===== config.mk =====
export PLATFORM = ihp-sg13g2
export DESIGN_NAME = pipelined_adder
export DESIGN_NICKNAME = d
export VERILOG_FILES = /design/src/rtl/pipelined_adder_pkg.sv /design/src/rtl/adder_chunk.sv /design/src/rtl/fulladder.sv /design/src/rtl/pipelined_adder.sv
export SDC_FILE = /design/constraint.sdc
export NUM_CORES = 1
export LEC_CHECK = 0
export ABC_CLOCK_PERIOD_IN_PS = 2230
export BUFFER_PORTS_ARGS = -buffer_cell sg13g2_buf_2
export CORE_UTILIZATION = 50
export CTS_CLUSTER_SIZE = 4
export DETAILED_ROUTE_END_ITERATION = 8
export PLACE_DENSITY = 0.74
export REMOVE_ABC_BUFFERS = 1
export SYNTH_ARGS = -nofsm -noshare
export SYNTH_HDL_FRONTEND = slang
export SYNTH_SLANG_ARGS = --single-unit

===== constraint.sdc =====
create_clock -name clk -period 2.23 [get_ports clk]
set_input_delay 0.446 -clock clk [delete_from_list [all_inputs] [get_ports clk]]
set_output_delay 0.446 -clock clk [all_outputs]
set_load 0.02 [all_outputs]

===== src/rtl/pipelined_adder_pkg.sv =====
`default_nettype none
// ============================================================================
// Module   : pipelined_adder_pkg
// Brief    : Shared ALU definitions: add-mode encoding and the width check.
// Revision : 1.0 - initial release
// ============================================================================
package pipelined_adder_pkg;

    typedef enum logic {
        ADD = 1'b0,
        SUB = 1'b1
    } add_mode_e;

    // WIDTH must split into STAGES equal chunks.
    function automatic bit width_ok(input int unsigned width, input int unsigned stages);
        return (stages != 0) && ((width % stages) == 0);
    endfunction

endpackage
`default_nettype wire


===== src/rtl/adder_chunk.sv =====
`default_nettype none
// ============================================================================
// Module   : adder_chunk
// Brief    : C-bit ripple adder of fulladder cells; also exposes MSB carry-in.
// Revision : 1.0 - initial release
// ============================================================================
module adder_chunk #(
    parameter int C = 4
) (
    input  logic [C-1:0] a,
    input  logic [C-1:0] b,
    input  logic         ci,
    output logic [C-1:0] sum,
    output logic         co,
    output logic         c_msb_in
);

    logic [C:0] c;

    assign c[0] = ci;

    for (genvar i = 0; i < C; i++) begin : g_bit
        fulladder u_fa (
            .a  (a[i]),
            .b  (b[i]),
            .ci (c[i]),
            .s  (sum[i]),
            .co (c[i+1])
        );
    end

    assign co       = c[C];
    assign c_msb_in = c[C-1];

endmodule
`default_nettype wire


===== src/rtl/fulladder.sv =====
`default_nettype none
// ============================================================================
// Module   : fulladder
// Brief    : One-bit full adder cell.
// Revision : 1.0 - initial release
// ============================================================================
module fulladder (
    input  logic a,
    input  logic b,
    input  logic ci,
    output logic s,
    output logic co
);

    assign s  = a ^ b ^ ci;
    assign co = (a & b) | (ci & (a ^ b));

endmodule
`default_nettype wire


===== src/rtl/pipelined_adder.sv =====
`default_nettype none
// ============================================================================
// Module   : pipelined_adder
// Brief    : WIDTH-bit add/subtract split into STAGES carry-chained chunks.
// Revision : 1.0 - initial release
// ============================================================================
module pipelined_adder
    import pipelined_adder_pkg::*;
#(
    parameter int WIDTH  = 16,
    parameter int STAGES = 4
) (
    input  logic             clk,
    input  logic             rst_n,
    input  logic             in_valid,
    output logic             in_ready,
    input  logic [WIDTH-1:0] x,
    input  logic [WIDTH-1:0] y,
    input  logic             cin,
    input  logic             sub,
    input  logic             signed_mode,
    output logic             out_valid,
    input  logic             out_ready,
    output logic [WIDTH-1:0] s,
    output logic             cout,
    output logic             ovf
);

    localparam int C = WIDTH / STAGES;

    if (!width_ok(WIDTH, STAGES)) begin : g_width_check
        $error("pipelined_adder: WIDTH must be a multiple of STAGES");
    end

    logic [STAGES-1:0] valid_q, carry_q, msb_q, sub_q, sm_q;
    logic [WIDTH-1:0]  sum_q [STAGES];
    logic [WIDTH-1:0]  x_q   [STAGES];
    logic [WIDTH-1:0]  yy_q  [STAGES];

    // Per-stage inputs: port values for stage 0, previous stage registers otherwise.
    logic [WIDTH-1:0]  st_x   [STAGES];
    logic [WIDTH-1:0]  st_y   [STAGES];
    logic [WIDTH-1:0]  st_sum [STAGES];
    logic [WIDTH-1:0]  nxt_sum[STAGES];
    logic [C-1:0]      ch_sum [STAGES];
    logic [STAGES-1:0] st_c, st_sub, st_sm, st_v, ch_co, ch_msb;
    logic              adv;
    logic              c_out;
    logic              unused_tail;

    assign adv      = out_ready || !valid_q[STAGES-1];
    assign in_ready = adv;

    for (genvar k = 0; k < STAGES; k++) begin : g_stage
        if (k == 0) begin : g_first
            assign st_x[k]   = x;
            assign st_y[k]   = (sub == SUB) ? ~y : y;
            assign st_c[k]   = (sub == SUB) ? ~cin : cin;
            assign st_sub[k] = sub;
            assign st_sm[k]  = signed_mode;
            assign st_v[k]   = in_valid;
            assign st_sum[k] = '0;
        end else begin : g_next
            assign st_x[k]   = x_q[k-1];
            assign st_y[k]   = yy_q[k-1];
            assign st_c[k]   = carry_q[k-1];
            assign st_sub[k] = sub_q[k-1];
            assign st_sm[k]  = sm_q[k-1];
            assign st_v[k]   = valid_q[k-1];
            assign st_sum[k] = sum_q[k-1];
        end

        adder_chunk #(
            .C (C)
        ) u_chunk (
            .a        (st_x[k][k*C +: C]),
            .b        (st_y[k][k*C +: C]),
            .ci       (st_c[k]),
            .sum      (ch_sum[k]),
            .co       (ch_co[k]),
            .c_msb_in (ch_msb[k])
        );

        // Chunk k's bit positions are still zero in the partial sum arriving here.
        assign nxt_sum[k] = st_sum[k] | (WIDTH'(ch_sum[k]) << (k * C));
    end

    always_ff @(posedge clk or negedge rst_n) begin
        if (!rst_n) begin
            valid_q <= '0;
            carry_q <= '0;
            msb_q   <= '0;
            sub_q   <= '0;
            sm_q    <= '0;
            for (int k = 0; k < STAGES; k++) begin
                sum_q[k] <= '0;
                x_q[k]   <= '0;
                yy_q[k]  <= '0;
            end
        end else if (adv) begin
            valid_q <= st_v;
            carry_q <= ch_co;
            msb_q   <= ch_msb;
            sub_q   <= st_sub;
            sm_q    <= st_sm;
            for (int k = 0; k < STAGES; k++) begin
                sum_q[k] <= nxt_sum[k];
                x_q[k]   <= st_x[k];
                yy_q[k]  <= st_y[k];
            end
        end
    end

    assign c_out     = carry_q[STAGES-1];
    assign out_valid = valid_q[STAGES-1];
    assign s         = sum_q[STAGES-1];
    assign cout      = sub_q[STAGES-1] ? ~c_out : c_out;
    assign ovf       = sm_q[STAGES-1] ? (msb_q[STAGES-1] ^ c_out) : cout;

    // Last-stage operand copies and early MSB carries have no consumer.
    assign unused_tail = ^{msb_q, x_q[STAGES-1], yy_q[STAGES-1]};

endmodule
`default_nettype wire


==> results.sh, run 1 <==
export IMPL_syn_instance_count=380
export IMPL_worst_hold_slack_ns=0.2786
export IMPL_final_cells=489
export IMPL_ir_worst_vdd_mv=5.392
export IMPL_start_kind="flip-flop"
export IMPL_layout_worst_path_cycle_share_pct=74.31
export IMPL_total_gr_overflow=0
export IMPL_unrepaired_setup_endpoints_after_global_routing="false"
export IMPL_synthXorXnorAreaFrac_pct=7.687
export IMPL_area_growth_pct=13.11
export IMPL_drv_fanout=1
export IMPL_clkSlewWorstSetupHoldPaths_ns=0.04
export IMPL_r2r_slack_ns=0.83
export IMPL_n_fill_cell=848
export IMPL_clock_sinks=105
export IMPL_cts_max_level=4
export IMPL_worst_reg2reg_path_endpoint="carry_q[0]"
export IMPL_reg2regPathDepth=6
export IMPL_floorplan_die_height_um=165.4
export IMPL_critPathMaxFanout=7
export IMPL_criticalPathCategory="flip-flop to output port"
export IMPL_drc=0
export IMPL_synth_area_per_cell_sq_um=22.36
export IMPL_tap_cell_count=0
export IMPL_grt_use_total_pct=6.273
export IMPL_timing_critical_path_slowest_cell_delay_ns=0.28
export IMPL_run_status="complete, but fails checks"
export IMPL_number_of_antenna_violations_at_the_first_check_in_global_routing=0
export IMPL_die_w_um=165.4
export IMPL_routed_wire_length_per_instance_um=24.79
export IMPL_start_util_pct=50.82
export IMPL_rr_startpoint="valid_q[3]"
export IMPL_tritoncts="built"
export IMPL_initial_drc_count=118
export IMPL_maxSlewViolCount=0
export IMPL_final_setup_viol_count=0
export IMPL_synthesis_area_sq_um=8497
export IMPL_yosys_mux_area_fraction_pct=14.95
export IMPL_gpl_final_weighted_congestion=0.5022
export IMPL_fin_skew_ns=0.003131
export IMPL_finish_net_count=523
export IMPL_cts_inserted_buffers=17
export IMPL_min_delay_worst_endpoint="st_x[38]"
export IMPL_placed_cells=465
export IMPL_detail_route_antenna_nets=0
export IMPL_path_depth=3
export IMPL_cts_repair_timing_setup_buffer_count=0
export IMPL_boundaryPins=59
export IMPL_wl_mm=12.12
export IMPL_failed_checks="fanout limit"
export IMPL_clk_latency_ns=0.33
export IMPL_leakage_nw=509.9
export IMPL_worst_endpoint_required_ns=1.78
export IMPL_synth_compound_gate_area_share_pct=7.622
export IMPL_routed_wire_length_on_metal3_mm=5.490
export IMPL_placementRows=34
export IMPL_diodes=0
export IMPL_final_core_utilization_pct=57.49
export IMPL_final_hold_viol_count=0
export IMPL_timing_critical_path_buf_inv=2
export IMPL_final_min_clock_period_ns=1.657
export IMPL_ratio_of_routed_vias_to_standard_cells=5.937
export IMPL_post_cts_resize_count=0
export IMPL_drt_pass1_iterations=4
export IMPL_drt_metal2_wl_mm=6.542
export IMPL_synth_cell_type_count=26
export IMPL_hpwlAfterDp_mm=9.594
export IMPL_floorplan_die_area_sq_um=27340
export IMPL_hp_class="input port to flip-flop"
export IMPL_worst_path_cell_with_the_longest_stage_delay="sg13g2_nor2b_1"
export IMPL_clock_path_buffers=2
export IMPL_slew_limit_headroom_pct=87.97
export IMPL_placement_setup_worst_slack_ns=0.5766
export IMPL_port_buffers=58
export IMPL_wl_metal4_um=87
export IMPL_clock_fmax_ghz=0.6035
export IMPL_hold_start="x[6]"
export IMPL_first_pass_grt_wire_length_mm=19.45
export IMPL_largest_family_of_logic_cells_by_synthesized_area="multiplexers"
export IMPL_power_per_cell_area_nw_per_um2=688.0
export IMPL_first_global_vias=3115
export IMPL_synthSimpleGateAreaFrac_pct=6.470
export IMPL_core_area_sq_um=16720
export IMPL_crit_family="buffers and inverters"
export IMPL_total_of_warnings_raised_by_yosys=1
export IMPL_final_design_area_no_fill_sq_um=9611
export IMPL_dr_total_vias=2903
export IMPL_dpl_instance_area_sq_um=9181
export IMPL_cts_root_buf="sg13g2_buf_4"
export IMPL_cts_hold_fix_buffers=0
export IMPL_yosys_register_bits=105
export IMPL_maxCapViolations=0
export IMPL_crit_path_cell_chain="nor2b_1 -> inv_1 -> buf_2"
export IMPL_worst_path_arrival_time_ns=1.21
export IMPL_hold_depth=3
export IMPL_grt_start_max_net_pins=17
export IMPL_worst_slew_pin_slew_ns=0.3016
export IMPL_synth_sequential_area_ratio_pct=60.54
export IMPL_fraction_of_layout_instances_using_a_drive_strength_above_1_pct=16.77
export IMPL_fin_ws_ns=0.5730
export IMPL_nature_of_the_critical_path_endpoint="output port"
==> layout by cell type (no fill, tap or decap), drive strengths merged <==
cell / count
inv: 17
xnor2: 34
nand3b: 1
and2: 3
nor2: 10
nor3: 6
dfrbpq: 105
buf: 120
or2: 3
mux2: 70
nand3: 1
nand2b: 1
a22oi: 3
a21o: 7
a21oi: 11
o21ai: 42
nand4: 4
and3: 3
nand2: 30
a221oi: 3
nor2b: 4
xor2: 11
==> synth_stat cells <==
cell,count,area (sq um)
sg13g2_buf_16,1,45.36
sg13g2_and2_1,3,27.22
sg13g2_nor2_1,10,72.58
sg13g2_buf_2,5,45.36
sg13g2_a21o_1,6,76.20
sg13g2_mux2_1,70,1270
sg13g2_inv_1,10,54.43
sg13g2_a21o_2,1,14.52
sg13g2_xnor2_1,34,493.5
sg13g2_nand3_1,1,9.072
sg13g2_nand4_1,4,43.55
sg13g2_nor2b_1,4,36.29
sg13g2_a22oi_1,3,32.55
sg13g2_dfrbpq_1,105,5144
sg13g2_nand3b_1,1,12.70
sg13g2_a221oi_1,3,43.55
sg13g2_a21oi_1,11,99.79
sg13g2_buf_1,12,87.09
sg13g2_nand2b_1,1,9.072
sg13g2_or2_2,1,10.89
sg13g2_o21ai_1,42,381.0
sg13g2_nand2_1,30,217.7
sg13g2_and3_1,3,38.10
sg13g2_nor3_1,6,54.43
sg13g2_xor2_1,11,159.7
sg13g2_or2_1,2,18.14
==> registers in the layout, indices dropped and copies added, names as in the netlist <==
name	flops
msb_q	1
st_sum	24
st_y	24
s	16
sub_q	4
st_x	24
valid_q	4
carry_q	4
sm_q	4
==> tightest hold or removal path, stage by stage <==
cell and delay [ns]:
sg13g2_buf_2 0.06, sg13g2_nand2_1 0.03, sg13g2_o21ai_1 0.04
==> layer usage <==
metal   global-route usage, %  vias up  share of wire [%]
Metal1                      -     1605                  -
Metal2                  15.02     1269                 54
Metal3                  10.49       29                 45
Metal4                0.03372        0               0.72
Metal5                      0        -                  0
==> metrics by stage <==
stage	total power, W	TNS (ns)
2_1_floorplan	0.005419	-215.08
3_3_place_gp	0.005619	0
3_5_place_dp	0.005687	0
4_1_cts	0.006680	0
5_1_grt	0.006965	0
6_report	0.006613	0
==> final cells by class <==
type                       instances  area [sq um]  share of cell area, %
sequential                       105          5144                  53.52
clock buffer                      17         391.9                  4.078
clock inverter                     7         38.10                 0.3965
timing repair buffer             103         861.8                  8.967
multi-input combinational        247          3121                  32.47
inverter                          10         54.43                 0.5664
==> worst max-delay path by stage <==
stage | startpoint | end | slack, ns
finish | valid_q[3] | in_ready | 0.57
detailed placement | out_ready | carry_q[0] | 0.58
CTS | valid_q[3] | in_ready | 0.52
floorplan | out_ready | in_ready | -3.11
global placement | out_ready | st_y[26] | 0.68
global route | valid_q[3] | in_ready | 0.43
==> kinds of logic (layout without fill, tap and decap cells) <==
group / after synthesis / in the layout
AOI/OAI and AO/OA: 66 / 66
xor gates and xnor gates: 45 / 45
buffers and inverters: 28 / 137
DFF: 105 / 105
muxes: 70 / 70
and+or+nand+nor: 66 / 66
==> report_power, final <==
part / internal, W / switching (W)
clock: 0.000550 / 0.000429
combinational: 0.000893 / 0.000738
sequential: 0.00367 / 0.000331
Note: power is estimated with default switching activity, not from simulation.
==> run 2: changes to the inputs <==
--- a/config.mk
+++ b/config.mk
@@ -5,12 +5,13 @@
 export SDC_FILE = /design/constraint.sdc
 export NUM_CORES = 1
 export LEC_CHECK = 0
-export ABC_CLOCK_PERIOD_IN_PS = 2230
+export ABC_AREA = 1
+export ABC_CLOCK_PERIOD_IN_PS = 1720
 export BUFFER_PORTS_ARGS = -buffer_cell sg13g2_buf_2
 export CORE_UTILIZATION = 50
 export CTS_CLUSTER_SIZE = 4
 export DETAILED_ROUTE_END_ITERATION = 8
-export PLACE_DENSITY = 0.74
+export PLACE_DENSITY = 0.75
 export REMOVE_ABC_BUFFERS = 1
 export SYNTH_ARGS = -nofsm -noshare
 export SYNTH_HDL_FRONTEND = slang
==> constraint.sdc (replaced) <==
create_clock -name clk -period 1.72 [get_ports clk]
set_input_delay 0.344 -clock clk [delete_from_list [all_inputs] [get_ports clk]]
set_output_delay 0.344 -clock clk [all_outputs]
set_load 0.02 [all_outputs]
==> run 2 against run 1 <==
Total power is 29% higher. Clock power increased by 31%. The flow still finishes with violations (fanout limit). Clock-buffer cell count did not move. Register-to-register slack got worse by 0.27 ns. Largest cell class unchanged. Highest routed layer unchanged. Largest power group unchanged. Final area down 0.55%.
==> results.sh, run 2 <==
export IMPL_run_status="complete, but fails checks"
export IMPL_failed_checks="fanout limit"
export IMPL_drv_fanout=1
export IMPL_yosys_register_bits=105
export IMPL_n_fill_cell=812
export IMPL_yosysTopAreaCellShare_pct=61.40
export IMPL_cts_root_buf="sg13g2_buf_4"
export IMPL_nature_of_the_critical_path_endpoint="output port"
export IMPL_synthMostInstantiatedCell="sg13g2_dfrbpq_1"
export IMPL_clock_fmax_ghz=0.8047
export IMPL_switchingPower_w=0.002020
export IMPL_syn_instance_count=422
export IMPL_timing_critical_path_slowest_cell_delay_ns=0.21
export IMPL_seq_power_share_pct=60.3
export IMPL_number_of_antenna_violations_at_the_first_check_in_global_routing=0
export IMPL_finish_net_count=573
export IMPL_reg2regPathDepth=5
export IMPL_cts_max_level=4
export IMPL_timing_critical_path_buf_inv=1
export IMPL_detail_route_antenna_nets=0
export IMPL_synth_area_per_cell_sq_um=19.85
export IMPL_core_area_sq_um=16110
export IMPL_hold_depth=3
export IMPL_start_util_pct=52.01
export IMPL_mostFrequentLayoutCell="sg13g2_dfrbpq_1"
export IMPL_total_of_warnings_raised_by_yosys=1
export IMPL_die_w_um=164.4
export IMPL_worst_reg2reg_path_endpoint="st_x[41]"
export IMPL_first_pass_grt_wire_length_mm=19.89
export IMPL_r2r_slack_ns=0.56
export IMPL_total_gr_overflow=0
export IMPL_placementRows=33
export IMPL_power_per_cell_area_nw_per_um2=892.4
export IMPL_clock_path_buffers=2
export IMPL_final_hold_viol_count=0
export IMPL_synth_top_flop_cell="sg13g2_dfrbpq_1"
export IMPL_worst_slew_pin_slew_ns=0.2923
export IMPL_wl_mm=12.02
export IMPL_synth_top_cells_by_count="105 x sg13g2_dfrbpq_1, 53 x sg13g2_nand2_1, 39 x sg13g2_mux2_1"
export IMPL_ir_worst_vdd_mv=9.919
export IMPL_dr_total_vias=3023
export IMPL_sw_frac_of_total_pct=23.68
export IMPL_clk_latency_ns=0.34
export IMPL_diodes=0
export IMPL_cts_repair_timing_setup_buffer_count=0
export IMPL_boundaryPins=59
export IMPL_maxCapViolations=0
export IMPL_final_core_utilization_pct=59.34
export IMPL_routed_wire_length_per_instance_um=22.30
export IMPL_ratio_of_routed_vias_to_standard_cells=5.609
export IMPL_power_frac_clock_pct=15.0
export IMPL_p_total_w=0.008530
export IMPL_fraction_of_layout_instances_using_a_drive_strength_above_1_pct=15.77
export IMPL_clock_sinks=105
export IMPL_post_cts_resize_count=0
export IMPL_cts_hold_fix_buffers=0
export IMPL_layout_worst_path_cycle_share_pct=72.25
export IMPL_worst_endpoint_required_ns=1.38
export IMPL_hold_start="in_valid"
export IMPL_hp_class="input port to flip-flop"
export IMPL_floorplan_die_area_sq_um=27040
export IMPL_fin_skew_ns=0.005926
export IMPL_min_delay_worst_endpoint="valid_q[0]"
export IMPL_floorplan_die_height_um=164.4
export IMPL_crit_path_cell_chain="xor2_1 -> mux2_1 -> buf_2"
export IMPL_hpwlAfterDp_mm=9.390
export IMPL_cell_internal_pwr_w=0.006509
export IMPL_final_min_clock_period_ns=1.243
export IMPL_initial_drc_count=103
export IMPL_leakage_nw=472.0
export IMPL_tap_cell_count=0
export IMPL_clkSlewWorstSetupHoldPaths_ns=0.04
export IMPL_layout_cells_most_common_list="105 x sg13g2_dfrbpq_1, 61 x sg13g2_buf_2, 53 x sg13g2_nand2_1, 52 x sg13g2_buf_1"
export IMPL_maxSlewViolCount=0
export IMPL_synth_sequential_area_ratio_pct=61.40
export IMPL_gpl_final_weighted_congestion=0.5010
export IMPL_grt_start_max_net_pins=17
export IMPL_worst_path_arrival_time_ns=0.90
export IMPL_crit_family="flip-flops"
export IMPL_criticalPathCategory="flip-flop to output port"
export IMPL_area_growth_pct=14.10
export IMPL_grt_use_total_pct=6.472
export IMPL_port_buffers=58
export IMPL_synth_cell_type_count=22
export IMPL_worst_path_cell_with_the_longest_stage_delay="sg13g2_dfrbpq_1"
export IMPL_combinationalPowerShare_pct=24.7
export IMPL_critPathMaxFanout=3
export IMPL_unrepaired_setup_endpoints_after_global_routing="false"
export IMPL_ys_top_cells_by_area="sg13g2_dfrbpq_1 61%, sg13g2_mux2_1 8.4%, sg13g2_xnor2_1 4.7%, sg13g2_nand2_1 4.6%, sg13g2_a21oi_1 3.8%"
export IMPL_drt_pass1_iterations=4
export IMPL_slew_limit_headroom_pct=88.34
export IMPL_rr_startpoint="valid_q[3]"
export IMPL_cts_inserted_buffers=17
export IMPL_drc=0
export IMPL_final_setup_viol_count=0
export IMPL_start_kind="flip-flop"
export IMPL_first_global_vias=3284
export IMPL_synth_largest_area_cell="sg13g2_dfrbpq_1"
export IMPL_synthesis_area_sq_um=8377
export IMPL_tritoncts="built"
==> run 2: power by group through the flow <==
stage	Combinational [W]	Sequential [W]	Clock, W
3_5_place_dp	0.00211	0.00519	0
5_1_grt	0.00239	0.00523	0.00140
6_report	0.00211	0.00514	0.00128
4_1_cts	0.00214	0.00516	0.00131
2_1_floorplan	0.00168	0.00518	0
3_3_place_gp	0.00205	0.00516	0
==> run 2: cells by family (layout without fill, tap and decap cells) <==
group | count (synthesis) | after routing | share of synthesized area (%)
simple gates | 108 | 108 | 9.942
flops | 105 | 105 | 61.40
compound gates | 73 | 73 | 8.078
buf+inv | 53 | 170 | 4.505
xor+xnor | 44 | 44 | 7.624
mux | 39 | 39 | 8.447
==> run 2: layer usage <==
metal   GRT usage [%]  up-vias  wire length (um)
Metal1              -     1687                 -
Metal2          16.80     1320              7000
Metal3          9.835       16              4963
Metal4              0        0                58
Metal5              0        -                 0
==> run 2: layout make-up <==
class	instances	area (sq um)	share of cell area [%]
multi-input combinational	264	2856	29.88
sequential	105	5144	53.82
inverter	32	174.2	1.822
clock inverter	7	38.10	0.3986
timing repair buffer	114	954.4	9.985
clock buffer	17	391.9	4.100
==> run 2: worst max-delay path by stage <==
stage,slack (ns),cells after the start,end,startpoint
after detailed placement,0.34,5,st_y[42],sub
after CTS,0.45,3,ovf,carry_q[3]
final,0.48,3,ovf,carry_q[3]
after global routing,0.37,3,ovf,carry_q[3]
after floorplan,-3.66,6,s[15],out_ready
after global placement,0.41,6,s[8],out_ready
==> run 2: worst register-to-register path: cells and delay by family (launching register included) <==
kind / cells / stage delay [ns]
simple gates: 1 / 0.12
flops: 1 / 0.18
buf+inv: 3 / 0.53
mux: 1 / 0.20
==> run 2: through the flow <==
stage | worst slack [ns] | setup TNS [ns] | hold WS [ns] | instance area (sq um) | std cells
5_1_grt | 0.3734 | 0 | 0.1475 | 9558 | 539
2_1_floorplan | -3.661 | -261.18 | 0.2630 | 8174 | 401
3_5_place_dp | 0.3427 | 0 | 0.2831 | 9128 | 515
6_report | 0.4773 | 0 | 0.1873 | 9558 | 539
4_1_cts | 0.4486 | 0 | 0.1734 | 9558 | 539
3_3_place_gp | 0.4080 | 0 | 0.2737 | 9128 | 515
